Note: the PDK is modified. The flow below ran on ASAP7 with modified .lib files, in which the cells' delays, pin capacitances and power were randomly rescaled. The results are therefore not those of the original ASAP7. The other PDK files (.lef, .gds, wire RC) are unchanged.

$ cat src/rtl/execute_muldiv_ctrl_pkg.sv
// execute_muldiv_ctrl_pkg: shared execute-stage widths, opcode/funct codes and decode helpers
package execute_muldiv_ctrl_pkg;
  localparam int DWIDTH = 32;
  localparam int OPCODE_WIDTH = 6;
  localparam int FUNCT_WIDTH = 6;
  localparam logic [OPCODE_WIDTH-1:0] RTYPE = 6'h00;
  localparam logic [FUNCT_WIDTH-1:0] MFHI = 6'h10;
  localparam logic [FUNCT_WIDTH-1:0] MTHI = 6'h11;
  localparam logic [FUNCT_WIDTH-1:0] MFLO = 6'h12;
  localparam logic [FUNCT_WIDTH-1:0] MTLO = 6'h13;
  localparam logic [FUNCT_WIDTH-1:0] MULT = 6'h18;
  localparam logic [FUNCT_WIDTH-1:0] MULTU = 6'h19;
  localparam logic [FUNCT_WIDTH-1:0] DIV = 6'h1a;
  localparam logic [FUNCT_WIDTH-1:0] DIVU = 6'h1b;

  function automatic logic is_muldiv_funct(input logic [FUNCT_WIDTH-1:0] f);
    return f == MULT || f == MULTU || f == DIV || f == DIVU;
  endfunction

  function automatic logic is_md_funct(input logic [FUNCT_WIDTH-1:0] f);
    return is_muldiv_funct(f) || f == MFHI || f == MFLO || f == MTHI || f == MTLO;
  endfunction
endpackage

$ cat src/rtl/execute_muldiv_ctrl_if.sv
// execute_muldiv_ctrl_if: execute-stage request and HI/LO result bundle of the mul/div sequencer
interface execute_muldiv_ctrl_if #(parameter int DWIDTH = execute_muldiv_ctrl_pkg::DWIDTH);
  import execute_muldiv_ctrl_pkg::*;
  logic ce;
  logic flush;
  logic [OPCODE_WIDTH-1:0] alu_op;
  logic [FUNCT_WIDTH-1:0] funct;
  logic [DWIDTH-1:0] data_rs;
  logic [DWIDTH-1:0] data_rt;
  logic stall;
  logic busy;
  logic [DWIDTH-1:0] value;
  logic value_valid;
  logic [DWIDTH-1:0] hi;
  logic [DWIDTH-1:0] lo;
  modport master(output ce, flush, alu_op, funct, data_rs, data_rt,
                 input stall, busy, value, value_valid, hi, lo);
  modport slave(input ce, flush, alu_op, funct, data_rs, data_rt,
                output stall, busy, value, value_valid, hi, lo);
endinterface

$ cat src/rtl/execute_muldiv_ctrl_iter_core.sv
// execute_muldiv_ctrl_iter_core: one shift-add multiply or restoring-divide step on the {hi,lo} accumulator
module execute_muldiv_ctrl_iter_core #(parameter int DWIDTH = execute_muldiv_ctrl_pkg::DWIDTH) (
  input  logic              is_div,
  input  logic [DWIDTH-1:0] acc_hi,
  input  logic [DWIDTH-1:0] acc_lo,
  input  logic [DWIDTH-1:0] opnd,
  output logic [DWIDTH-1:0] nxt_hi,
  output logic [DWIDTH-1:0] nxt_lo
);
  logic [DWIDTH:0] sum, rem_sh, diff;
  always_comb begin
    sum = {1'b0, acc_hi} + (acc_lo[0] ? {1'b0, opnd} : '0);
    rem_sh = {acc_hi, acc_lo[DWIDTH-1]};
    diff = rem_sh - {1'b0, opnd};
    // diff[DWIDTH] set means the trial subtract underflowed: restore
    nxt_hi = is_div ? (diff[DWIDTH] ? rem_sh[DWIDTH-1:0] : diff[DWIDTH-1:0]) : sum[DWIDTH:1];
    nxt_lo = is_div ? {acc_lo[DWIDTH-2:0], ~diff[DWIDTH]} : {sum[0], acc_lo[DWIDTH-1:1]};
  end
endmodule

$ cat src/rtl/execute_muldiv_ctrl.sv
// execute_muldiv_ctrl: multi-cycle MULT/DIV sequencer owning HI/LO, serving MF/MT and stalling the pipe
module execute_muldiv_ctrl #(parameter int DWIDTH = execute_muldiv_ctrl_pkg::DWIDTH) (
  input logic md_clk,
  input logic md_rst,
  execute_muldiv_ctrl_if.slave md
);
  import execute_muldiv_ctrl_pkg::*;
  typedef enum logic [1:0] {IDLE, BUSY, FIXUP} state_t;
  localparam int CW = $clog2(DWIDTH);
  state_t state, state_nxt;
  logic [CW-1:0] cnt;
  logic [DWIDTH-1:0] hi, lo, acc_hi, acc_lo, opnd, rs_raw, nxt_hi, nxt_lo;
  logic [DWIDTH-1:0] abs_rs, abs_rt, fix_hi, fix_lo;
  logic [2*DWIDTH-1:0] prod;
  logic is_div, neg_q, neg_r, div_zero;
  logic md_op, idle, start, mf, s_rs, s_rt, div_op;

  assign md_op = md_rst && md.ce && !md.flush && md.alu_op == RTYPE && is_md_funct(md.funct);
  assign div_op = md.funct == DIV || md.funct == DIVU;
  assign s_rs = (md.funct == MULT || md.funct == DIV) && md.data_rs[DWIDTH-1];
  assign s_rt = (md.funct == MULT || md.funct == DIV) && md.data_rt[DWIDTH-1];
  assign abs_rs = s_rs ? -md.data_rs : md.data_rs;
  assign abs_rt = s_rt ? -md.data_rt : md.data_rt;

  execute_muldiv_ctrl_iter_core #(.DWIDTH(DWIDTH)) u_core (
    .is_div(is_div),
    .acc_hi(acc_hi),
    .acc_lo(acc_lo),
    .opnd(opnd),
    .nxt_hi(nxt_hi),
    .nxt_lo(nxt_lo)
  );

  always_ff @(posedge md_clk or negedge md_rst)
    if (!md_rst) state <= IDLE;
    else state <= state_nxt;

  always_comb begin
    idle = state == IDLE;
    start = md_op && idle && is_muldiv_funct(md.funct);
    mf = md_op && idle && (md.funct == MFHI || md.funct == MFLO);
    state_nxt = md.flush ? IDLE : start ? BUSY : state == FIXUP ? IDLE :
                (state == BUSY && cnt == CW'(DWIDTH - 1)) ? FIXUP : state;
    md.stall = md_op && !idle;
    md.busy = !idle;
    md.value_valid = mf;
    md.value = mf ? (md.funct == MFHI ? hi : lo) : '0;
  end

  // Divide by zero bypasses sign correction and reports the raw dividend
  always_comb begin
    prod = neg_q ? -{acc_hi, acc_lo} : {acc_hi, acc_lo};
    fix_hi = !is_div ? prod[2*DWIDTH-1:DWIDTH] : div_zero ? rs_raw : neg_r ? -acc_hi : acc_hi;
    fix_lo = !is_div ? prod[DWIDTH-1:0] : div_zero ? '1 : neg_q ? -acc_lo : acc_lo;
  end

  always_ff @(posedge md_clk or negedge md_rst)
    if (!md_rst) begin
      cnt <= '0;
      hi <= '0;
      lo <= '0;
      acc_hi <= '0;
      acc_lo <= '0;
      opnd <= '0;
      rs_raw <= '0;
      is_div <= 1'b0;
      neg_q <= 1'b0;
      neg_r <= 1'b0;
      div_zero <= 1'b0;
    end else begin
      if (start) begin
        cnt <= '0;
        is_div <= div_op;
        acc_hi <= '0;
        acc_lo <= div_op ? abs_rs : abs_rt;
        opnd <= div_op ? abs_rt : abs_rs;
        rs_raw <= md.data_rs;
        neg_q <= s_rs ^ s_rt;
        neg_r <= s_rs;
        div_zero <= md.data_rt == '0;
      end else if (state == BUSY) begin
        acc_hi <= nxt_hi;
        acc_lo <= nxt_lo;
        cnt <= cnt + 1'b1;
      end
      if (state == FIXUP && !md.flush) begin
        hi <= fix_hi;
        lo <= fix_lo;
      end else if (md_op && idle) begin
        if (md.funct == MTHI) hi <= md.data_rs;
        if (md.funct == MTLO) lo <= md.data_rs;
      end
    end

  assign md.hi = hi;
  assign md.lo = lo;
endmodule

$ cat src/flat_wrapper.sv
// flat-port wrapper written by rule: the top's interface ports become plain ports
module execute_muldiv_ctrl_flat import execute_muldiv_ctrl_pkg::*;
#(parameter int DWIDTH = execute_muldiv_ctrl_pkg::DWIDTH)
  (md_clk, md_rst, md_ce, md_flush, md_alu_op, md_funct, md_data_rs, md_data_rt, md_stall, md_busy, md_value, md_value_valid, md_hi, md_lo);
  execute_muldiv_ctrl_if #(.DWIDTH(DWIDTH)) md_i ();
  input logic md_clk;
  input logic md_rst;
  input wire logic [$bits(md_i.ce)-1:0] md_ce;
  input wire logic [$bits(md_i.flush)-1:0] md_flush;
  input wire logic [$bits(md_i.alu_op)-1:0] md_alu_op;
  input wire logic [$bits(md_i.funct)-1:0] md_funct;
  input wire logic [$bits(md_i.data_rs)-1:0] md_data_rs;
  input wire logic [$bits(md_i.data_rt)-1:0] md_data_rt;
  output wire logic [$bits(md_i.stall)-1:0] md_stall;
  output wire logic [$bits(md_i.busy)-1:0] md_busy;
  output wire logic [$bits(md_i.value)-1:0] md_value;
  output wire logic [$bits(md_i.value_valid)-1:0] md_value_valid;
  output wire logic [$bits(md_i.hi)-1:0] md_hi;
  output wire logic [$bits(md_i.lo)-1:0] md_lo;
  assign md_i.ce = md_ce;
  assign md_i.flush = md_flush;
  assign md_i.alu_op = md_alu_op;
  assign md_i.funct = md_funct;
  assign md_i.data_rs = md_data_rs;
  assign md_i.data_rt = md_data_rt;
  assign md_stall = md_i.stall;
  assign md_busy = md_i.busy;
  assign md_value = md_i.value;
  assign md_value_valid = md_i.value_valid;
  assign md_hi = md_i.hi;
  assign md_lo = md_i.lo;
  execute_muldiv_ctrl #(.DWIDTH(DWIDTH)) u_core (.md_clk(md_clk), .md_rst(md_rst), .md(md_i));
endmodule
$ cat config.mk
export PLATFORM = asap7
export DESIGN_NAME = execute_muldiv_ctrl_flat
export DESIGN_NICKNAME = d
export VERILOG_FILES = /design/src/rtl/execute_muldiv_ctrl_pkg.sv /design/src/rtl/execute_muldiv_ctrl_if.sv /design/src/rtl/execute_muldiv_ctrl_iter_core.sv /design/src/rtl/execute_muldiv_ctrl.sv /design/src/flat_wrapper.sv
export SDC_FILE = /design/constraint.sdc
export NUM_CORES = 1
export LEC_CHECK = 0
export ABC_AREA = 1
export BC_NLDM_LIB_FILES = /design/modified/asap7sc7p5t_AO_RVT_FF_nldm_211120.lib /design/modified/asap7sc7p5t_INVBUF_RVT_FF_nldm_220122.lib /design/modified/asap7sc7p5t_OA_RVT_FF_nldm_211120.lib /design/modified/asap7sc7p5t_SIMPLE_RVT_FF_nldm_211120.lib /design/modified/asap7sc7p5t_SEQ_RVT_FF_nldm_220123.lib
export BUFFER_PORTS_ARGS = -buffer_cell BUFx2_ASAP7_75t_R
export CAP_MARGIN = 20
export CORE_MARGIN = 2.5
export CORE_UTILIZATION = 35
export CORNER = BC
export DETAILED_ROUTE_END_ITERATION = 8
export GPL_ROUTABILITY_DRIVEN = 0
export HOLD_SLACK_MARGIN = 12.0
export PLACE_DENSITY = 0.52
export SLEW_MARGIN = 20
export SYNTH_ARGS = -nofsm -noshare
export SYNTH_HDL_FRONTEND = slang
export SYNTH_SLANG_ARGS = --single-unit
$ cat constraint.sdc
# times in ps, capacitances in fF
create_clock -name md_clk -period 1344 [get_ports md_clk]
set_clock_uncertainty 20 [all_clocks]
set_input_delay 268.8 -clock md_clk [delete_from_list [all_inputs] [get_ports md_clk]]
set_output_delay 268.8 -clock md_clk [all_outputs]
set_load 1 [all_outputs]
$ cat asap7_excerpts/config.mk
# From asap7/config.mk (excerpt)
# A value set with ?= is a default, which the design's own settings replace.
export DONT_USE_CELLS          = *x1p*_ASAP7* *xp*_ASAP7*
export DONT_USE_CELLS          += SDF* ICG*
export IO_PLACER_H             ?= M4
export IO_PLACER_V             ?= M5
export MIN_ROUTING_LAYER       ?= M2
export MIN_CLK_ROUTING_LAYER   ?= M4
export MAX_ROUTING_LAYER       ?= M7
$ cat asap7_excerpts/tech.lef
# From asap7/lef/asap7_tech_1x_201209.lef (excerpt)
LAYER M2
  TYPE ROUTING ;
  DIRECTION HORIZONTAL ;
  WIDTH 0.018 ;
  PITCH 0.045 0.036 ;
END M2
LAYER M3
  TYPE ROUTING ;
  DIRECTION VERTICAL ;
  PITCH 0.036 ;
  WIDTH 0.018 ;
END M3
LAYER M4
  TYPE ROUTING ;
  DIRECTION HORIZONTAL ;
  PITCH 0.048 ;
  WIDTH 0.024 ;
END M4
LAYER M5
  TYPE ROUTING ;
  DIRECTION VERTICAL ;
  PITCH 0.048 ;
  WIDTH 0.024 ;
END M5
LAYER M6
  TYPE ROUTING ;
  DIRECTION HORIZONTAL ;
  PITCH 0.064 ;
  WIDTH 0.032 ;
END M6
LAYER M7
  TYPE ROUTING ;
  DIRECTION VERTICAL ;
  PITCH 0.064 ;
  WIDTH 0.032 ;
  TYPE ROUTING ;
  DIRECTION VERTICAL ;
END M7
# From asap7/lef/asap7sc7p5t_28_R_1x_220121a.lef (excerpt)
SITE asap7sc7p5t
  CLASS CORE ;
  SIZE 0.054 BY 0.270 ;
END asap7sc7p5t
$ cat asap7_excerpts/setRC.tcl
# From asap7/setRC.tcl (excerpt)
# Resistance in kohm and capacitance in fF, per um of wire. Final timing uses extracted values instead.
set_layer_rc -layer M2 -resistance 4.62311E-02 -capacitance 1.84542E-01
set_layer_rc -layer M3 -resistance 3.63251E-02 -capacitance 1.53955E-01
set_layer_rc -layer M4 -resistance 2.03083E-02 -capacitance 1.89434E-01
set_layer_rc -layer M5 -resistance 1.93005E-02 -capacitance 1.71593E-01
set_layer_rc -layer M6 -resistance 1.18619E-02 -capacitance 1.76146E-01
set_layer_rc -layer M7 -resistance 1.25311E-02 -capacitance 1.47030E-01
set_wire_rc -signal -resistance 3.23151E-02 -capacitance 1.73323E-01
set_wire_rc -clock -resistance 5.13971E-02 -capacitance 1.44549E-01
$ cat asap7_excerpts/modified/cells.lib
/* modified .lib (not the original values) */
/* An excerpt, not the whole library; the values are the modified ones that the flow read. Cells:
   for some kinds of gate, the type with the most total area after synthesis of the first run. Some
   cells of the worst setup path after synthesis of the first run are included. Delay tables are
   given for some arcs of that path, cut to the rows and columns near its slews and loads. Where
   several tables fit an arc's edges, the slowest sets its delay; tables that set no delay on this
   path are left out. The other tables are samples, cut to their first index points. Units and
   nominal conditions, the same in each file, are given once. Other cells, attributes and tables are
   omitted. */
/* /design/modified/asap7sc7p5t_AO_RVT_FF_nldm_211120.lib (modified) */
library (asap7sc7p5t_AO_RVT_FF_nldm_211120) {
  delay_model : table_lookup;
  capacitive_load_unit (1,ff);
  leakage_power_unit : "1pW";
  time_unit : "1ps";
  voltage_unit : "1V";
  nom_voltage : 0.77;
  lu_table_template (delay_template_7x7_x1) {
    variable_1 : input_net_transition;
    variable_2 : total_output_net_capacitance;
  }
  power_lut_template (power_template_7x7_x1) {
    variable_1 : input_transition_time;
    variable_2 : total_output_net_capacitance;
  }
  cell (AOI21x1_ASAP7_75t_R) {
    area : 0.11664;
    leakage_power () {
      value : 90.4877;
    }
    pin (Y) {
      direction : output;
      function : "(!A1 * !B) + (!A2 * !B)";
      internal_power () {
        related_pin : "B";
        when : "(!A1 * !A2)";
        rise_power (power_template_7x7_x1) {
          index_1 ("5, 10, 20");
          index_2 ("0.36, 0.72, 1.44");
          values ( \
            "0.526176, 0.533923, 0.541974", \
            "0.517321, 0.521619, 0.529201", \
            "0.524198, 0.525735, 0.528494" \
          );
        }
      }
    }
    pin (A1) {
      direction : input;
      capacitance : 1.53734;
      rise_capacitance : 1.51687;
      fall_capacitance : 1.53734;
    }
    pin (A2) {
      direction : input;
      capacitance : 1.35131;
      rise_capacitance : 1.35016;
      fall_capacitance : 1.35131;
    }
    pin (B) {
      direction : input;
      capacitance : 1.53961;
      rise_capacitance : 1.53961;
      fall_capacitance : 1.53652;
    }
  }
  cell (AOI221x1_ASAP7_75t_R) {
    area : 0.20412;
    pin (Y) {
      direction : output;
      function : "(!A1 * !B1 * !C) + (!A1 * !B2 * !C) + (!A2 * !B1 * !C) + (!A2 * !B2 * !C)";
      timing () {
        related_pin : "C";
        timing_sense : negative_unate;
        timing_type : combinational;
        when : "(A1 * !A2 * B1 * !B2)";
        cell_rise (delay_template_7x7_x1) {
          index_1 ("40, 80");
          index_2 ("0.72, 1.44");
          values ( \
            "18.699, 23.4654", \
            "23.6322, 29.656" \
          );
        }
      }
    }
    pin (A1) {
      direction : input;
      capacitance : 1.20982;
      rise_capacitance : 1.18867;
      fall_capacitance : 1.20982;
    }
    pin (A2) {
      direction : input;
      capacitance : 1.15284;
      rise_capacitance : 1.14046;
      fall_capacitance : 1.15284;
    }
    pin (B1) {
      direction : input;
      capacitance : 1.21279;
      rise_capacitance : 1.19346;
      fall_capacitance : 1.21279;
    }
    pin (B2) {
      direction : input;
      capacitance : 1.16213;
      rise_capacitance : 1.15066;
      fall_capacitance : 1.16213;
    }
    pin (C) {
      direction : input;
      capacitance : 1.18214;
      rise_capacitance : 1.18214;
      fall_capacitance : 1.18069;
    }
  }
}
/* /design/modified/asap7sc7p5t_INVBUF_RVT_FF_nldm_220122.lib (modified) */
library (asap7sc7p5t_INVBUF_RVT_FF_nldm_211120) {
  lu_table_template (delay_template_7x7_x1) {
    variable_1 : input_net_transition;
    variable_2 : total_output_net_capacitance;
  }
  cell (BUFx2_ASAP7_75t_R) {
    area : 0.0729;
    leakage_power () {
      value : 114.812;
    }
    pin (Y) {
      direction : output;
      function : "A";
      timing () {
        related_pin : "A";
        timing_sense : positive_unate;
        timing_type : combinational;
        cell_fall (delay_template_7x7_x1) {
          index_1 ("5, 10, 20, 40, 80");
          index_2 ("2.88, 5.76, 11.52, 23.04");
          values ( \
            "21.8477, 27.1894, 36.9082, 55.7504", \
            "24.1431, 29.4438, 39.1597, 58.0227", \
            "28.5312, 33.8356, 43.4924, 62.3451", \
            "35.3686, 40.854, 50.6376, 69.5143", \
            "44.8951, 50.5315, 60.586, 79.4126" \
          );
        }
      }
    }
    pin (A) {
      direction : input;
      capacitance : 0.796318;
      rise_capacitance : 0.796318;
      fall_capacitance : 0.795854;
    }
  }
  cell (INVx1_ASAP7_75t_R) {
    area : 0.04374;
    leakage_power () {
      value : 33.9208;
    }
    pin (Y) {
      direction : output;
      function : "!A";
    }
    pin (A) {
      direction : input;
      capacitance : 0.929854;
      rise_capacitance : 0.929802;
      fall_capacitance : 0.929854;
    }
  }
  cell (INVx2_ASAP7_75t_R) {
    area : 0.05832;
    pin (Y) {
      direction : output;
      function : "!A";
      timing () {
        related_pin : "A";
        timing_sense : negative_unate;
        timing_type : combinational;
        cell_rise (delay_template_7x7_x1) {
          index_1 ("5, 10");
          index_2 ("1.44, 2.88, 5.76");
          values ( \
            "8.16824, 11.4147, 17.875", \
            "10.4833, 14.2439, 20.5918" \
          );
        }
      }
    }
    pin (A) {
      direction : input;
      capacitance : 1.79581;
      rise_capacitance : 1.79451;
      fall_capacitance : 1.79581;
    }
  }
}
/* /design/modified/asap7sc7p5t_OA_RVT_FF_nldm_211120.lib (modified) */
library (asap7sc7p5t_OA_RVT_FF_nldm_211120) {
  lu_table_template (delay_template_7x7_x1) {
    variable_1 : input_net_transition;
    variable_2 : total_output_net_capacitance;
  }
  cell (OAI21x1_ASAP7_75t_R) {
    area : 0.11664;
    leakage_power () {
      value : 109.89;
    }
    pin (Y) {
      direction : output;
      function : "(!A1 * !A2) + (!B)";
      timing () {
        related_pin : "A1";
        timing_sense : negative_unate;
        timing_type : combinational;
        cell_rise (delay_template_7x7_x1) {
          index_1 ("5, 10, 20");
          index_2 ("0.72, 1.44, 2.88");
          values ( \
            "8.99644, 11.2572, 15.6315", \
            "10.7728, 12.9982, 17.3858", \
            "13.7374, 16.4899, 21.1898" \
          );
        }
      }
    }
    pin (A1) {
      direction : input;
      capacitance : 1.46227;
      rise_capacitance : 1.46227;
      fall_capacitance : 1.44541;
    }
    pin (A2) {
      direction : input;
      capacitance : 1.27313;
      rise_capacitance : 1.27158;
      fall_capacitance : 1.27313;
    }
    pin (B) {
      direction : input;
      capacitance : 1.62709;
      rise_capacitance : 1.62636;
      fall_capacitance : 1.62709;
    }
  }
}
/* /design/modified/asap7sc7p5t_SIMPLE_RVT_FF_nldm_211120.lib (modified) */
library (asap7sc7p5t_SIMPLE_RVT_FF_nldm_250407) {
  lu_table_template (delay_template_7x7) {
    variable_1 : input_net_transition;
    variable_2 : total_output_net_capacitance;
  }
  power_lut_template (power_template_7x7) {
    variable_1 : input_transition_time;
    variable_2 : total_output_net_capacitance;
  }
  cell (AND3x1_ASAP7_75t_R) {
    area : 0.08748;
    cell_leakage_power : 93.4993;
    leakage_power () {
      value : 93.4993;
    }
    pin (Y) {
      direction : output;
      function : "(A * B * C)";
      timing () {
        related_pin : "A";
        timing_sense : positive_unate;
        timing_type : combinational;
        cell_rise (delay_template_7x7) {
          index_1 ("5, 10");
          index_2 ("0.72, 1.44, 2.88");
          values ( \
            "24.2119, 28.147, 34.8664", \
            "26.1422, 30.0553, 36.7643" \
          );
        }
      }
    }
    pin (A) {
      direction : input;
      capacitance : 0.855852;
      rise_capacitance : 0.854673;
      fall_capacitance : 0.855852;
    }
    pin (B) {
      direction : input;
      capacitance : 0.802306;
      rise_capacitance : 0.802306;
      fall_capacitance : 0.787672;
    }
    pin (C) {
      direction : input;
      capacitance : 0.845496;
      rise_capacitance : 0.845496;
      fall_capacitance : 0.829856;
    }
  }
  cell (MAJx2_ASAP7_75t_R) {
    area : 0.13122;
    cell_leakage_power : 132.383;
    leakage_power () {
      value : 132.383;
    }
    pin (Y) {
      direction : output;
      function : "(A * B) + (A * C) + (B * C)";
      timing () {
        related_pin : "A";
        timing_sense : positive_unate;
        timing_type : combinational;
        cell_rise (delay_template_7x7) {
          index_1 ("5, 10, 20");
          index_2 ("1.44, 2.88");
          values ( \
            "16.5783, 19.1432", \
            "18.0192, 20.5801", \
            "20.8694, 23.4227" \
          );
        }
      }
    }
    pin (A) {
      direction : input;
      capacitance : 0.811909;
      rise_capacitance : 0.811909;
      fall_capacitance : 0.811533;
    }
    pin (B) {
      direction : input;
      capacitance : 1.53836;
      rise_capacitance : 1.52477;
      fall_capacitance : 1.53836;
    }
    pin (C) {
      direction : input;
      capacitance : 1.32478;
      rise_capacitance : 1.32165;
      fall_capacitance : 1.32478;
    }
  }
  cell (NAND2x1_ASAP7_75t_R) {
    area : 0.08748;
    cell_leakage_power : 70.1019;
    leakage_power () {
      value : 70.1019;
    }
    pin (Y) {
      direction : output;
      function : "(!A) + (!B)";
      timing () {
        related_pin : "B";
        timing_sense : negative_unate;
        timing_type : combinational;
        cell_fall (delay_template_7x7) {
          index_1 ("5, 10");
          index_2 ("1.44, 2.88, 5.76");
          values ( \
            "8.92301, 12.9152, 20.7914", \
            "10.8632, 14.9396, 22.8351" \
          );
        }
      }
    }
    pin (A) {
      direction : input;
      capacitance : 1.3703;
      rise_capacitance : 1.3703;
      fall_capacitance : 1.32754;
    }
    pin (B) {
      direction : input;
      capacitance : 1.3723;
      rise_capacitance : 1.37025;
      fall_capacitance : 1.3723;
    }
  }
  cell (NOR2x1_ASAP7_75t_R) {
    area : 0.08748;
    cell_leakage_power : 33.4872;
    leakage_power () {
      value : 33.4872;
    }
    pin (Y) {
      direction : output;
      function : "(!A * !B)";
      timing () {
        related_pin : "A";
        timing_sense : negative_unate;
        timing_type : combinational;
        cell_rise (delay_template_7x7) {
          index_1 ("5, 10");
          index_2 ("0.72, 1.44");
          values ( \
            "7.48223, 9.5654", \
            "8.8262, 10.9759" \
          );
        }
      }
      internal_power () {
        related_pin : "B";
        rise_power (power_template_7x7) {
          index_1 ("5, 10, 20");
          index_2 ("0.72, 1.44, 2.88");
          values ( \
            "0.926615, 0.94803, 0.965252", \
            "0.902807, 0.920565, 0.943969", \
            "0.8986, 0.90761, 0.922535" \
          );
        }
      }
    }
    pin (A) {
      direction : input;
      capacitance : 1.37269;
      rise_capacitance : 1.32647;
      fall_capacitance : 1.37269;
    }
    pin (B) {
      direction : input;
      capacitance : 1.39128;
      rise_capacitance : 1.39128;
      fall_capacitance : 1.38881;
    }
  }
  cell (OR4x1_ASAP7_75t_R) {
    area : 0.10206;
    cell_leakage_power : 65.5585;
    leakage_power () {
      value : 65.5585;
    }
    pin (Y) {
      direction : output;
      function : "(A) + (B) + (C) + (D)";
      timing () {
        related_pin : "A";
        timing_sense : positive_unate;
        timing_type : combinational;
        cell_fall (delay_template_7x7) {
          index_1 ("5, 10, 20, 40, 80");
          index_2 ("0.72, 1.44, 2.88, 5.76");
          values ( \
            "22.1338, 25.0662, 29.8697, 37.9478", \
            "23.2041, 26.1405, 30.9331, 39.0107", \
            "25.9629, 28.885, 33.6728, 41.757", \
            "30.9378, 33.9629, 38.8368, 47.0123", \
            "38.4087, 41.4098, 46.2685, 54.5587" \
          );
        }
      }
    }
    pin (A) {
      direction : input;
      capacitance : 0.84744;
      rise_capacitance : 0.84744;
      fall_capacitance : 0.84544;
    }
    pin (B) {
      direction : input;
      capacitance : 0.791602;
      rise_capacitance : 0.776766;
      fall_capacitance : 0.791602;
    }
    pin (C) {
      direction : input;
      capacitance : 0.789911;
      rise_capacitance : 0.773569;
      fall_capacitance : 0.789911;
    }
    pin (D) {
      direction : input;
      capacitance : 0.813271;
      rise_capacitance : 0.795504;
      fall_capacitance : 0.813271;
    }
  }
  cell (TIEHIx1_ASAP7_75t_R) {
    area : 0.04374;
    cell_leakage_power : 0.804307;
    leakage_power () {
      value : 0.804307;
    }
    pin (H) {
      direction : output;
      function : "1";
    }
  }
  cell (XOR2x2_ASAP7_75t_R) {
    area : 0.16038;
    cell_leakage_power : 170.338;
    leakage_power () {
      value : 170.338;
    }
    pin (Y) {
      direction : output;
      function : "(A * !B) + (!A * B)";
      timing () {
        related_pin : "A";
        timing_sense : non_unate;
        timing_type : combinational;
        cell_rise (delay_template_7x7) {
          index_1 ("5, 10, 20");
          index_2 ("1.44, 2.88, 5.76");
          values ( \
            "26.7568, 29.7514, 34.849", \
            "28.4565, 31.4558, 36.5524", \
            "31.4124, 34.4142, 39.514" \
          );
        }
      }
    }
    pin (A) {
      direction : input;
      capacitance : 1.43399;
      rise_capacitance : 1.32296;
      fall_capacitance : 1.43399;
    }
    pin (B) {
      direction : input;
      capacitance : 1.55771;
      rise_capacitance : 1.55771;
      fall_capacitance : 1.54829;
    }
  }
}
/* /design/modified/asap7sc7p5t_SEQ_RVT_FF_nldm_220123.lib (modified) */
library (asap7sc7p5t_SEQ_RVT_FF_nldm_220123) {
  lu_table_template (delay_template_7x7) {
    variable_1 : input_net_transition;
    variable_2 : total_output_net_capacitance;
  }
  power_lut_template (passive_power_template_7x1) {
    variable_1 : input_transition_time;
  }
  cell (DFFASRHQNx1_ASAP7_75t_R) {
    area : 0.37908;
    leakage_power () {
      value : 160.164;
    }
    pin (QN) {
      direction : output;
      function : "IQN";
      timing () {
        related_pin : "CLK";
        timing_sense : non_unate;
        timing_type : rising_edge;
        cell_rise (delay_template_7x7) {
          index_1 ("5, 10, 20");
          index_2 ("0.72, 1.44");
          values ( \
            "59.1102, 64.7613", \
            "61.5344, 67.2016", \
            "65.8669, 71.5347" \
          );
        }
      }
    }
    pin (CLK) {
      direction : input;
      capacitance : 0.664161;
      rise_capacitance : 0.664161;
      fall_capacitance : 0.663905;
      internal_power () {
        when : "(!D * !RESETN * !SETN * !QN)";
        rise_power (passive_power_template_7x1) {
          index_1 ("5, 10, 20");
          values ( \
            "0.58872, 0.580202, 0.571951" \
          );
        }
      }
    }
    pin (D) {
      direction : input;
      capacitance : 0.822926;
      rise_capacitance : 0.822926;
      fall_capacitance : 0.819075;
    }
    pin (RESETN) {
      direction : input;
      capacitance : 1.05984;
      rise_capacitance : 1.05984;
      fall_capacitance : 1.0564;
    }
    pin (SETN) {
      direction : input;
      capacitance : 1.53709;
      rise_capacitance : 1.53399;
      fall_capacitance : 1.53709;
    }
    ff (IQN,IQNN) {
      clear : "!SETN";
      clocked_on : "CLK";
      next_state : "!D";
      preset : "!RESETN";
    }
  }
}
(results with the modified .lib)
== The excerpt's cells in the synthesized netlist of the first run ==
{| class="wikitable"
|+ Cells by type
! cell type !! count !! area (um^2)
|-
| DFFASRHQNx1 || 203 || 76.953
|-
| NOR2x1 || 403 || 35.254
|-
| AOI21x1 || 242 || 28.227
|-
| OAI21x1 || 241 || 28.110
|-
| XOR2x2 || 168 || 26.944
|-
| NAND2x1 || 295 || 25.807
|-
| INVx1 || 316 || 13.822
|-
| BUFx2 || 115 || 8.384
|-
| OR4x1 || 77 || 7.859
|-
| AOI221x1 || 34 || 6.940
|-
| AND3x1 || 32 || 2.799
|-
| MAJx2 || 15 || 1.968
|-
| INVx2 || 24 || 1.400
|-
| TIEHIx1 || 1 || 0.044
|-
| types not in the excerpt (32) || 798 || 87.597
|-
| all cells || 2964 || 352.107
|}

== Slew, load and delay along the worst setup path after synthesis of the first run ==
Ideal clock, no wire load.

* Path kind: in2out
* Input arrival: 268.8 ps

{| class="wikitable"
|+ Arcs
! cell type !! arc !! transitions !! input slew (ps) !! output load (fF) !! cell delay (ps) !! arrival at the output (ps)
|-
| INVx2 || A->Y || fall->rise || 0.0 || 1.37 || 5.7 || 274.5
|-
| NAND2x1 || B->Y || rise->fall || 7.2 || 4.26 || 17.6 || 292.1
|-
| OR4x1 || A->Y || fall->fall || 29.3 || 2.05 || 33.3 || 325.4
|-
| OR4x1 || A->Y || fall->fall || 17.3 || 5.01 || 38.9 || 364.3
|-
| OR4x1 || A->Y || fall->fall || 32.4 || 0.80 || 29.4 || 393.7
|-
| BUFx2 || A->Y || fall->fall || 10.9 || 5.68 || 29.7 || 423.4
|-
| BUFx2 || A->Y || fall->fall || 23.9 || 11.81 || 45.4 || 468.7
|-
| AOI221x1 || C->Y || fall->rise || 44.9 || 1.00 || 21.2 || 489.9
|}

* Data arrival time: 489.9 ps
* Required time: 1055.2 ps
* Path slack: 565.3 ps

(results with the modified .lib)
==> run summary, run 1 <==
status = finished, final reports clean
DRC Markers = 0
M3 WL post-DR = 5760 um
Clock Sinks = 203
Sequential Area = 77.0 um2
global routing usage on M3 = 20.5%
Post-DP Area = 372 um2
Worst-Skew Late Latency = 103 ps
Fillers = 5,323
leading cell types in the layout, fill and taps excluded = NOR2x1, INVx1, AO21x1, NAND2x1, AOI21x1
setup total negative slack = 0 ps
fin crit share = 67.4%
clock buffer depth = 3
hold crit path type = flip-flop to flip-flop
WP data arrival = 617 ps
Layout Nets = 3,315
M4 WL = 1530 um
multi-input logic area = 244 um2
PwrDens = 1720 nW/um2
CTS resizes = 0
initial core utilization = 35.5%
Seq/Total Area, Yosys = 21.9%
unrepaired setup endpoints after global routing = false
DPL Wire Length = 10,400 um
CTS Hold Bufs = 0
Post-synth ARST share = 100%
share of cells above drive strength 1 = 22.1%
Final Max Tran Viols = 0
GRT overflow = 0
Netlist cell types = 46
Max Clock Freq = 1100 MHz
Iter 0 DRT Violations = 570
post-CTS setup buffer count = 0
Die Height = 36.7 um
Synth area leader = DFFASRHQNx1
final setup fails = 0
WL/cell = 3.62 um
Synth Register Bits = 203
GRT M4 Usage = 3.84%
M2 usage = 26.5%
maximum vdd drop = 1.41 mV
CTS tree = done
Setup crit end kind = output pin
syn_area_per_cell = 0.119 um2
Final Cell Area = 378 um2
pin count of the biggest net entering global routing = 85
post-synth top area share = 21.9%
PortBufs = 178
busiest grt layer = M2
Tightest Pin Transition = 261 ps
Routed Antenna Nets = 0
Vias = 29,500
Max Fanout on Critical Path = 37
Tmin final = 906 ps
clock slew at reported path FFs = 30 ps
critical path class = input pin to output pin
die width = 36.7 um
gr usage total = 10.8%
MaxCap Viol Count = 0
M2 wire length = 5090 um
Top FF cell, synth = DFFASRHQNx1
vias per cell = 8.37
first-pass GRT wire length = 17,600 um
Mapped Cells = 2,964
IO Pins = 179
commonest non-fill, non-tap cell in the layout = NOR2x1
Post-Route WL = 12,800 um
total number of yosys warnings = 1
Slew headroom = 18.3%
Antenna Cells = 0
CTS Buf Count = 12
root buf cell = BUFx8
Syn Std Cell Area = 352 um2
Worst EP required = 1055 ps
LEAKAGE = 255 nW
H-tree depth = 1
endpoints failing hold = 0
area grow syn2layout = 7.43%
core area = 991 um2
num rows = 116
die area = 1350 um2
vias in the first global route = 24,700
top cells by area, synth = DFFASRHQNx1, NOR2x1, AOI21x1
element type at the critical path start = input pin
DRT Pass-1 Iters = 4
## worst paths after layout
kind	endpoint	slack [ps]	cells after the start	start
worst max-delay path	md_value[19]	438	8	md_rst
worst min-delay path	u_core.div_zero$_DFFE_PN0P_	48	1	u_core.div_zero$_DFFE_PN0P_
worst max register to register	u_core.md.hi[29]$_DFFE_PN0P_	585	10	u_core.state[0]$_DFFE_PN0P_
worst min register to register	u_core.div_zero$_DFFE_PN0P_	48	1	u_core.div_zero$_DFFE_PN0P_
max in group asynchronous	u_core.opnd[23]$_DFFE_PN0P_	967	3	md_rst
min in group asynchronous	u_core.md.lo[8]$_DFFE_PN0P_	139	1	md_rst
## logic make-up after synthesis
| kind of cell | count (synthesis) | synth area share, % |
|---|---|---|
| AO/OA/AOI/OAI | 1037 | 33.5 |
| AND/OR/NAND/NOR | 985 | 25.9 |
| buffers and inverters | 518 | 8.84 |
| XOR/XNOR | 203 | 9.25 |
| flip-flops | 203 | 21.9 |
| adder cells (fa/ha/maj) | 17 | 0.675 |
| other | 1 | 0.0124 |
## cell type report
class	count	share of cell area [%]
clock buffer	17	1.28
clock inverter	3	0.143
inverter	347	4.21
multi-input combinational	2242	64.6
sequential	203	20.3
tap	291	2.24
tie	203	2.35
timing repair buffer	224	4.88
## metrics by stage
step | setup WS, ps | util, % | power, mW | hold slack [ps] | cells
detailed placement | 438 | 37.5 | 0.408 | 47.8 | 3506
global placement | 438 | 37.5 | 0.408 | 48.0 | 3502
global route | 437 | 38.2 | 0.662 | 48.6 | 3530
finish | 438 | 38.2 | 0.651 | 48.0 | 3530
CTS | 460 | 38.0 | 0.650 | 48.3 | 3526
floorplan | 565 | - | 0.375 | 41.0 | 3166
## metal layers
layer / vias up / part of all wire, %
M7: - / 0
M6: 0 / 0
M5: 4 / 3.0
M4: 216 / 12
M3: 2008 / 45
M2: 17000 / 40
M1: 10300 / -
## where the power goes
group          total, mW  switching, mW  leakage (nW)  internal [mW]
Clock              0.252          0.114          6.64          0.138
Sequential         0.306        0.00454          20.2          0.301
Combinational     0.0932         0.0564           229         0.0366
## registers in the layout, indices dropped and copies added (netlist names), 2 cells and up
signal         flops
u_core.acc_hi     32
u_core.md.hi      32
u_core.acc_lo     32
u_core.opnd       32
u_core.md.lo      32
u_core.state       2
u_core.rs_raw     32
u_core.cnt         5
## critical path: stages
cell      delay [ps]
BUFx8             36
NAND2x1           15
OR4x1             34
OR4x1             47
OR4x1             34
BUFx3             50
AOI221x1          37
BUFx2             31
## synth_stat cells, drive strengths merged, types with 18 or more instances
library cell	n
NOR2	416
OR5	18
AO221	44
OR3	19
XNOR2	35
OR4	77
OA21	81
AOI21	242
DFFASRHQN	203
NAND2	304
OR2	59
AND3	32
AOI221	34
NOR3	20
AO21	302
BUF	171
AO32	18
XOR2	168
INV	347
AND2	20
OA22	26
OAI21	241
Note: power is estimated with default switching activity, not from simulation.
==> inputs of run 2 (changes only) <==
==> constraint.sdc (replaced) <==
# times in ps, capacitances in fF
create_clock -name md_clk -period 900 [get_ports md_clk]
set_clock_uncertainty 20 [all_clocks]
set_input_delay 180 -clock md_clk [delete_from_list [all_inputs] [get_ports md_clk]]
set_output_delay 180 -clock md_clk [all_outputs]
set_load 1 [all_outputs]
(results with the modified .lib)
==> run 2 against run 1 <==
Net effect:
- setup slack lost 270 ps
- clock power up 51%
- design area grew 0.19%
- sequential cell count stayed put
- core utilization increased by 0.072 points
- combinational power is 48% higher
- power is 50% higher
- critical path depth stayed put
- critical endpoint is now md_value[6]
==> run summary, run 2 (synthesized netlist as in run 1, its figures left out) <==
net load switching power = 0.272 mW (was 0.175 mW)
WL/cell = 3.62 um (about the same)
Post-DP Area = 373 um2 (was 372 um2)
commonest non-fill, non-tap cell in the layout = NOR2x1 (unchanged)
num rows = 116 (unchanged)
LEAKAGE = 256 nW (was 255 nW)
IO Pins = 179 (unchanged)
Logic pwr share = 14.2% (was 14.3%)
critical path endpoint = md_value[6] (was md_value[19])
CTS Buf Count = 13 (was 12)
Fillers = 5,332 (was 5,323)
CTS tree = done (unchanged)
reg-to-reg endpoint = u_core.acc_hi[17]$_DFFE_PN0P_ (was u_core.md.hi[29]$_DFFE_PN0P_)
Worst Hold Launch = u_core.rs_raw[31]$_DFFE_PN0P_ (was u_core.div_zero$_DFFE_PN0P_)
die width = 36.7 um (unchanged)
status = finished, final reports clean (unchanged)
PortBufs = 178 (unchanged)
flop2flop setup slack = 209 ps (was 585 ps)
RR Startpoint = u_core.acc_lo[31]$_DFFE_PN0P_ (was u_core.state[0]$_DFFE_PN0P_)
Slew headroom = 23.7% (was 18.3%)
Post-Route WL = 12,800 um (about the same)
core area = 991 um2 (unchanged)
Clk pwr share = 39.0% (was 38.7%)
hold crit path type = flip-flop to flip-flop (unchanged)
P_int = 0.703 mW (was 0.476 mW)
critical path class = input pin to output pin (unchanged)
Layout Nets = 3,327 (was 3,315)
die area = 1350 um2 (unchanged)
DRC Markers = 0 (unchanged)
CTS resizes = 0 (unchanged)
DPL Wire Length = 10,400 um (about the same)
clock slew at reported path FFs = 26 ps (was 30 ps)
Tightest Pin Transition = 244 ps (was 261 ps)
M2 wire length = 5040 um (was 5090 um)
Routed Antenna Nets = 0 (unchanged)
Vias = 29,700 (was 29,500)
Clock Sinks = 203 (unchanged)
Die Height = 36.7 um (unchanged)
Net Sw Frac = 27.9% (was 26.9%)
post-CTS setup buffer count = 0 (unchanged)
gr usage total = 10.9% (was 10.8%)
Final Max Tran Viols = 0 (unchanged)
first-pass GRT wire length = 17,600 um (about the same)
unrepaired setup endpoints after global routing = false (unchanged)
leading cell types in the layout, fill and taps excluded = NOR2x1, INVx1, AO21x1, NAND2x1, AOI21x1 (unchanged)
Iter 0 DRT Violations = 585 (was 570)
H-tree depth = 1 (unchanged)
initial core utilization = 35.5% (unchanged)
final setup fails = 0 (unchanged)
area grow syn2layout = 7.63% (was 7.43%)
Worst-Skew Late Latency = 110 ps (was 103 ps)
R2R cell count = 16 (was 10)
WP data arrival = 536 ps (was 617 ps)
Tmin final = 736 ps
Sequential Power Share = 46.8% (was 47.0%)
fin util = 38.2% (about the same)
Final Cell Area = 379 um2 (was 378 um2)
maximum vdd drop = 2.16 mV (was 1.41 mV)
Worst Setup SP = md_rst (unchanged)
endpoints failing hold = 0 (unchanged)
Max Clock Freq = 1360 MHz
pin count of the biggest net entering global routing = 76 (was 85)
CTS Hold Bufs = 0 (unchanged)
fin crit share = 81.8%
PwrDens = 2570 nW/um2 (was 1720 nW/um2)
vias per cell = 8.37 (about the same)
MaxCap Viol Count = 0 (unchanged)
Max Fanout on Critical Path = 37 (unchanged)
vias in the first global route = 24,700 (about the same)
clock buffer depth = 3 (unchanged)
Antenna Cells = 0 (unchanged)
element type at the critical path start = input pin (unchanged)
DRT Pass-1 Iters = 7 (was 4)
share of cells above drive strength 1 = 22.4% (was 22.1%)
M3 WL post-DR = 5820 um (was 5760 um)
root buf cell = BUFx8 (unchanged)
M4 WL = 1570 um (was 1530 um)
Setup crit end kind = output pin (unchanged)
GRT overflow = 0 (unchanged)
Worst EP required = 700 ps (was 1055 ps)
setup total negative slack = 0 ps (unchanged)
-- run 2: cell count changes in the layout (fill, tap and decap cells not counted), moves of 2 or more --
| cell | change |
|---|---|
| BUFx4f | -3 |
| BUFx6f | +4 |
| BUFx24 | -3 |
| BUFx3 | +13 |
| INVx4 | +2 |
-- run 2: worst min path at each step --
stage | end | cells after the start | slack [ps]
after global routing | u_core.md.lo[17]$_DFFE_PN0P_ | 1 | 42
after global placement | u_core.rs_raw[31]$_DFFE_PN0P_ | 1 | 43
final | u_core.rs_raw[31]$_DFFE_PN0P_ | 1 | 45
after detailed placement | u_core.rs_raw[31]$_DFFE_PN0P_ | 1 | 45
after floorplan | u_core.rs_raw[31]$_DFFE_PN0P_ | 1 | 41
after CTS | u_core.rs_raw[31]$_DFFE_PN0P_ | 1 | 45
-- run 2: worst max-delay path, stage by stage --
cell      delay (ps)
BUFx8             38
NAND2x1           14
OR4x1             33
OR4x1             47
OR4x1             80
BUFx6f            61
AOI221x1          20
BUFx2             27
-- run 2: layout make-up --
| cell class | instances | area (um2) | share of cell area (%) |
|---|---|---|---|
| clock buffers | 16 | 4.58 | 1.21 |
| clock inverters | 6 | 1.24 | 0.327 |
| inverters | 347 | 15.9 | 4.20 |
| multi-input cells | 2242 | 244 | 64.4 |
| flip-flops and latches | 203 | 77.0 | 20.3 |
| well taps | 291 | 8.49 | 2.24 |
| tie cells | 203 | 8.88 | 2.34 |
| repair buffers | 235 | 18.7 | 4.94 |
-- run 2: metrics by stage --
stage                     setup WS [ps]  hold WS, ps  power [mW]  instances
after floorplan                     299         41.0       0.559       3166
after global placement              170         42.7       0.609       3516
after detailed placement            169         44.9       0.609       3521
after CTS                           160         45.2       0.974       3543
after global routing                150         42.5       0.990       3543
final                               164         45.1       0.975       3543
-- run 2: power by group through the flow --
stage                     clock [mW]  combinational [mW]  sequential, mW
after CTS                      0.380               0.138           0.456
final                          0.380               0.138           0.457
after detailed placement           0               0.137           0.471
after floorplan                    0              0.0909           0.469
after global placement             0               0.137           0.471
after global routing           0.390               0.143           0.457
-- run 2: per-layer routing --
layer	track usage, %	up-vias	share of wire, %
M6	0	4	0
M1	-	10400	-
M5	1.80	8	2.9
M7	0	-	0
M3	20.7	2031	45
M4	4.27	216	12
M2	26.1	17000	39
==> inputs of run 3 (changes only) <==
==> constraint.sdc (replaced) <==
# times in ps, capacitances in fF
create_clock -name md_clk -period 720 [get_ports md_clk]
set_clock_uncertainty 20 [all_clocks]
set_input_delay 144 -clock md_clk [delete_from_list [all_inputs] [get_ports md_clk]]
set_output_delay 144 -clock md_clk [all_outputs]
set_load 1 [all_outputs]
(results with the modified .lib)
==> run 3 against run 2 <==
Net effect:
- combinational power up 26%
- cell count up 0.65%
- first-iteration DRC count down 1.0%
- critical path type is now flip-flop to output pin
==> run summary, run 3 (synthesized netlist as in run 1, its figures left out) <==
status = finished, final reports clean (unchanged)
core area = 991 um2 (unchanged)
area grow syn2layout = 8.35% (was 7.63%)
Final Max Tran Viols = 0 (unchanged)
hold crit path type = input pin to async pin (was flip-flop to flip-flop)
root buf cell = BUFx8 (unchanged)
GRT overflow = 0 (unchanged)
PortBufs = 178 (unchanged)
final setup fails = 0 (unchanged)
maximum vdd drop = 2.29 mV (was 2.16 mV)
CTS Buf Count = 13 (unchanged)
Routed Antenna Nets = 0 (unchanged)
final cell count without fillers = 3,566 (was 3,543)
setup total negative slack = 0 ps (unchanged)
WP data arrival = 511 ps (was 536 ps)
pin count of the biggest net entering global routing = 81 (was 76)
gr usage total = 11.0% (was 10.9%)
Final Cell Area = 382 um2 (was 379 um2)
Max Clock Freq = 1480 MHz
CTS tree = done (unchanged)
CP cell instances = INVx1 -> OR4x1 -> OR4x1 -> BUFx6f -> AOI221x1 -> BUFx2 (was BUFx8 -> NAND2x1 -> OR4x1 -> OR4x1 -> OR4x1 -> BUFx6f -> AOI221x1 -> BUFx2)
Fillers = 5,424 (was 5,332)
fin crit share = 93.7%
Worst-Skew Late Latency = 106 ps (was 110 ps)
leading cell types in the layout, fill and taps excluded = NOR2x1, INVx1, AO21x1, NAND2x1, AOI21x1 (unchanged)
Worst path slowest cell = DFFASRHQNx1 (was OR4x1)
Slew headroom = 23.1% (was 23.7%)
clock buffer depth = 3 (unchanged)
Net Sw Frac = 27.9% (about the same)
placed insts = 3,541 (was 3,521)
Setup crit end kind = output pin (unchanged)
Vias = 29,700 (about the same)
Tightest Pin Transition = 246 ps (was 244 ps)
WL/cell = 3.62 um (about the same)
share of cells above drive strength 1 = 22.9% (was 22.4%)
Die Height = 36.7 um (unchanged)
first-pass GRT wire length = 17,800 um (was 17,600 um)
Clk pwr share = 37.5% (was 39.0%)
H-tree depth = 1 (unchanged)
num rows = 116 (unchanged)
Logic pwr share = 14.6% (was 14.2%)
Layout Nets = 3,351 (was 3,327)
die width = 36.7 um (unchanged)
PwrDens = 3130 nW/um2 (was 2570 nW/um2)
Clock Sinks = 203 (unchanged)
P_int = 0.859 mW (was 0.703 mW)
Tmin final = 675 ps
fin util = 38.5% (was 38.2%)
element type at the critical path start = flip-flop (was input pin)
LEAKAGE = 262 nW (was 256 nW)
net load switching power = 0.333 mW (was 0.272 mW)
DRT Pass-1 Iters = 4 (was 7)
Sequential Power Share = 47.8% (was 46.8%)
MaxCap Viol Count = 0 (unchanged)
unrepaired setup endpoints after global routing = false (unchanged)
CP most frequent cell = OR4x1 (unchanged)
die area = 1350 um2 (unchanged)
vias in the first global route = 25,100 (was 24,700)
vias per cell = 8.32 (was 8.37)
R2R cell count = 15 (was 16)
commonest non-fill, non-tap cell in the layout = NOR2x1 (unchanged)
Worst EP required = 556 ps (was 700 ps)
clock slew at reported path FFs = 24 ps (was 26 ps)
endpoints failing hold = 0 (unchanged)
DRC Markers = 0 (unchanged)
Post-Route WL = 12,900 um (was 12,800 um)
DPL Wire Length = 10,600 um (was 10,400 um)
Antenna Cells = 0 (unchanged)
Iter 0 DRT Violations = 579 (was 585)
initial core utilization = 35.5% (unchanged)
critical path class = flip-flop to output pin (was input pin to output pin)
Post-DP Area = 375 um2 (was 373 um2)
Max Fanout on Critical Path = 27 (was 37)
IO Pins = 179 (unchanged)
largest stage delay on the critical path = 120 ps (was 80 ps)
==> run 3: final timing paths <==
path	slack (ps)	startpoint	end
worst max-delay path	45	u_core.state[1]$_DFFE_PN0P_	md_value[15]
worst min-delay path	31	md_rst	u_core.md.lo[5]$_DFFE_PN0P_
worst max register to register	123	u_core.acc_lo[31]$_DFFE_PN0P_	u_core.acc_hi[14]$_DFFE_PN0P_
worst min register to register	51	u_core.md.lo[16]$_DFFE_PN0P_	u_core.md.lo[16]$_DFFE_PN0P_
max in group asynchronous	289	md_rst	u_core.acc_lo[20]$_DFFE_PN0P_
min in group md_clk	33	md_data_rs[26]	u_core.rs_raw[26]$_DFFE_PN0P_
==> run 3: what timing repair did <==
| action | 4_1_cts | 5_1_grt |
|---|---|---|
| hold buffers | 1 | 0 |
| gates resized for setup | 0 | 0 |
| hold endpoints to repair | 2 | 0 |
| setup buffers | 0 | 0 |
==> run 3: layer usage <==
metal / wire length [um] / GRT usage (%)
M7: 0 / 0
M6: 0 / 0
M5: 391 / 1.90
M4: 1600 / 4.47
M3: 5800 / 20.8
M2: 5110 / 26.4
==> run 3: cell type report <==
cell class | instances | area [um2] | share of cell area (%)
tie cells | 203 | 8.88 | 2.33
flip-flops and latches | 203 | 77.0 | 20.2
clock inverters | 5 | 1.15 | 0.302
repair buffers | 259 | 21.7 | 5.68
multi-input cells | 2242 | 244 | 64.0
inverters | 347 | 15.9 | 4.18
well taps | 291 | 8.49 | 2.22
clock buffers | 16 | 4.26 | 1.12
==> run 3: per-stage QoR <==
step                hold WS [ps]  power, mW  setup slack, ps
floorplan                   41.0      0.699              191
global placement            50.9      0.761             90.2
detailed placement          51.2      0.761             89.6
CTS                         25.6       1.19             49.4
global route                23.7       1.21             31.3
finish                      31.1       1.19             45.3
==> run 3: critical path, delay by kind of cell (launching register included) <==
kind	cells	cell delay (ps)
flip-flops	1	120
AND/OR/NAND/NOR	2	113
AO/OA/AOI/OAI	1	25
buffers and inverters	3	125
==> run 3: power by group through the flow <==
stage	logic [mW]	clock network (mW)	registers, mW
final	0.174	0.448	0.571
after global routing	0.181	0.463	0.571
after CTS	0.172	0.449	0.571
after detailed placement	0.172	0	0.589
after global placement	0.172	0	0.589
after floorplan	0.114	0	0.586
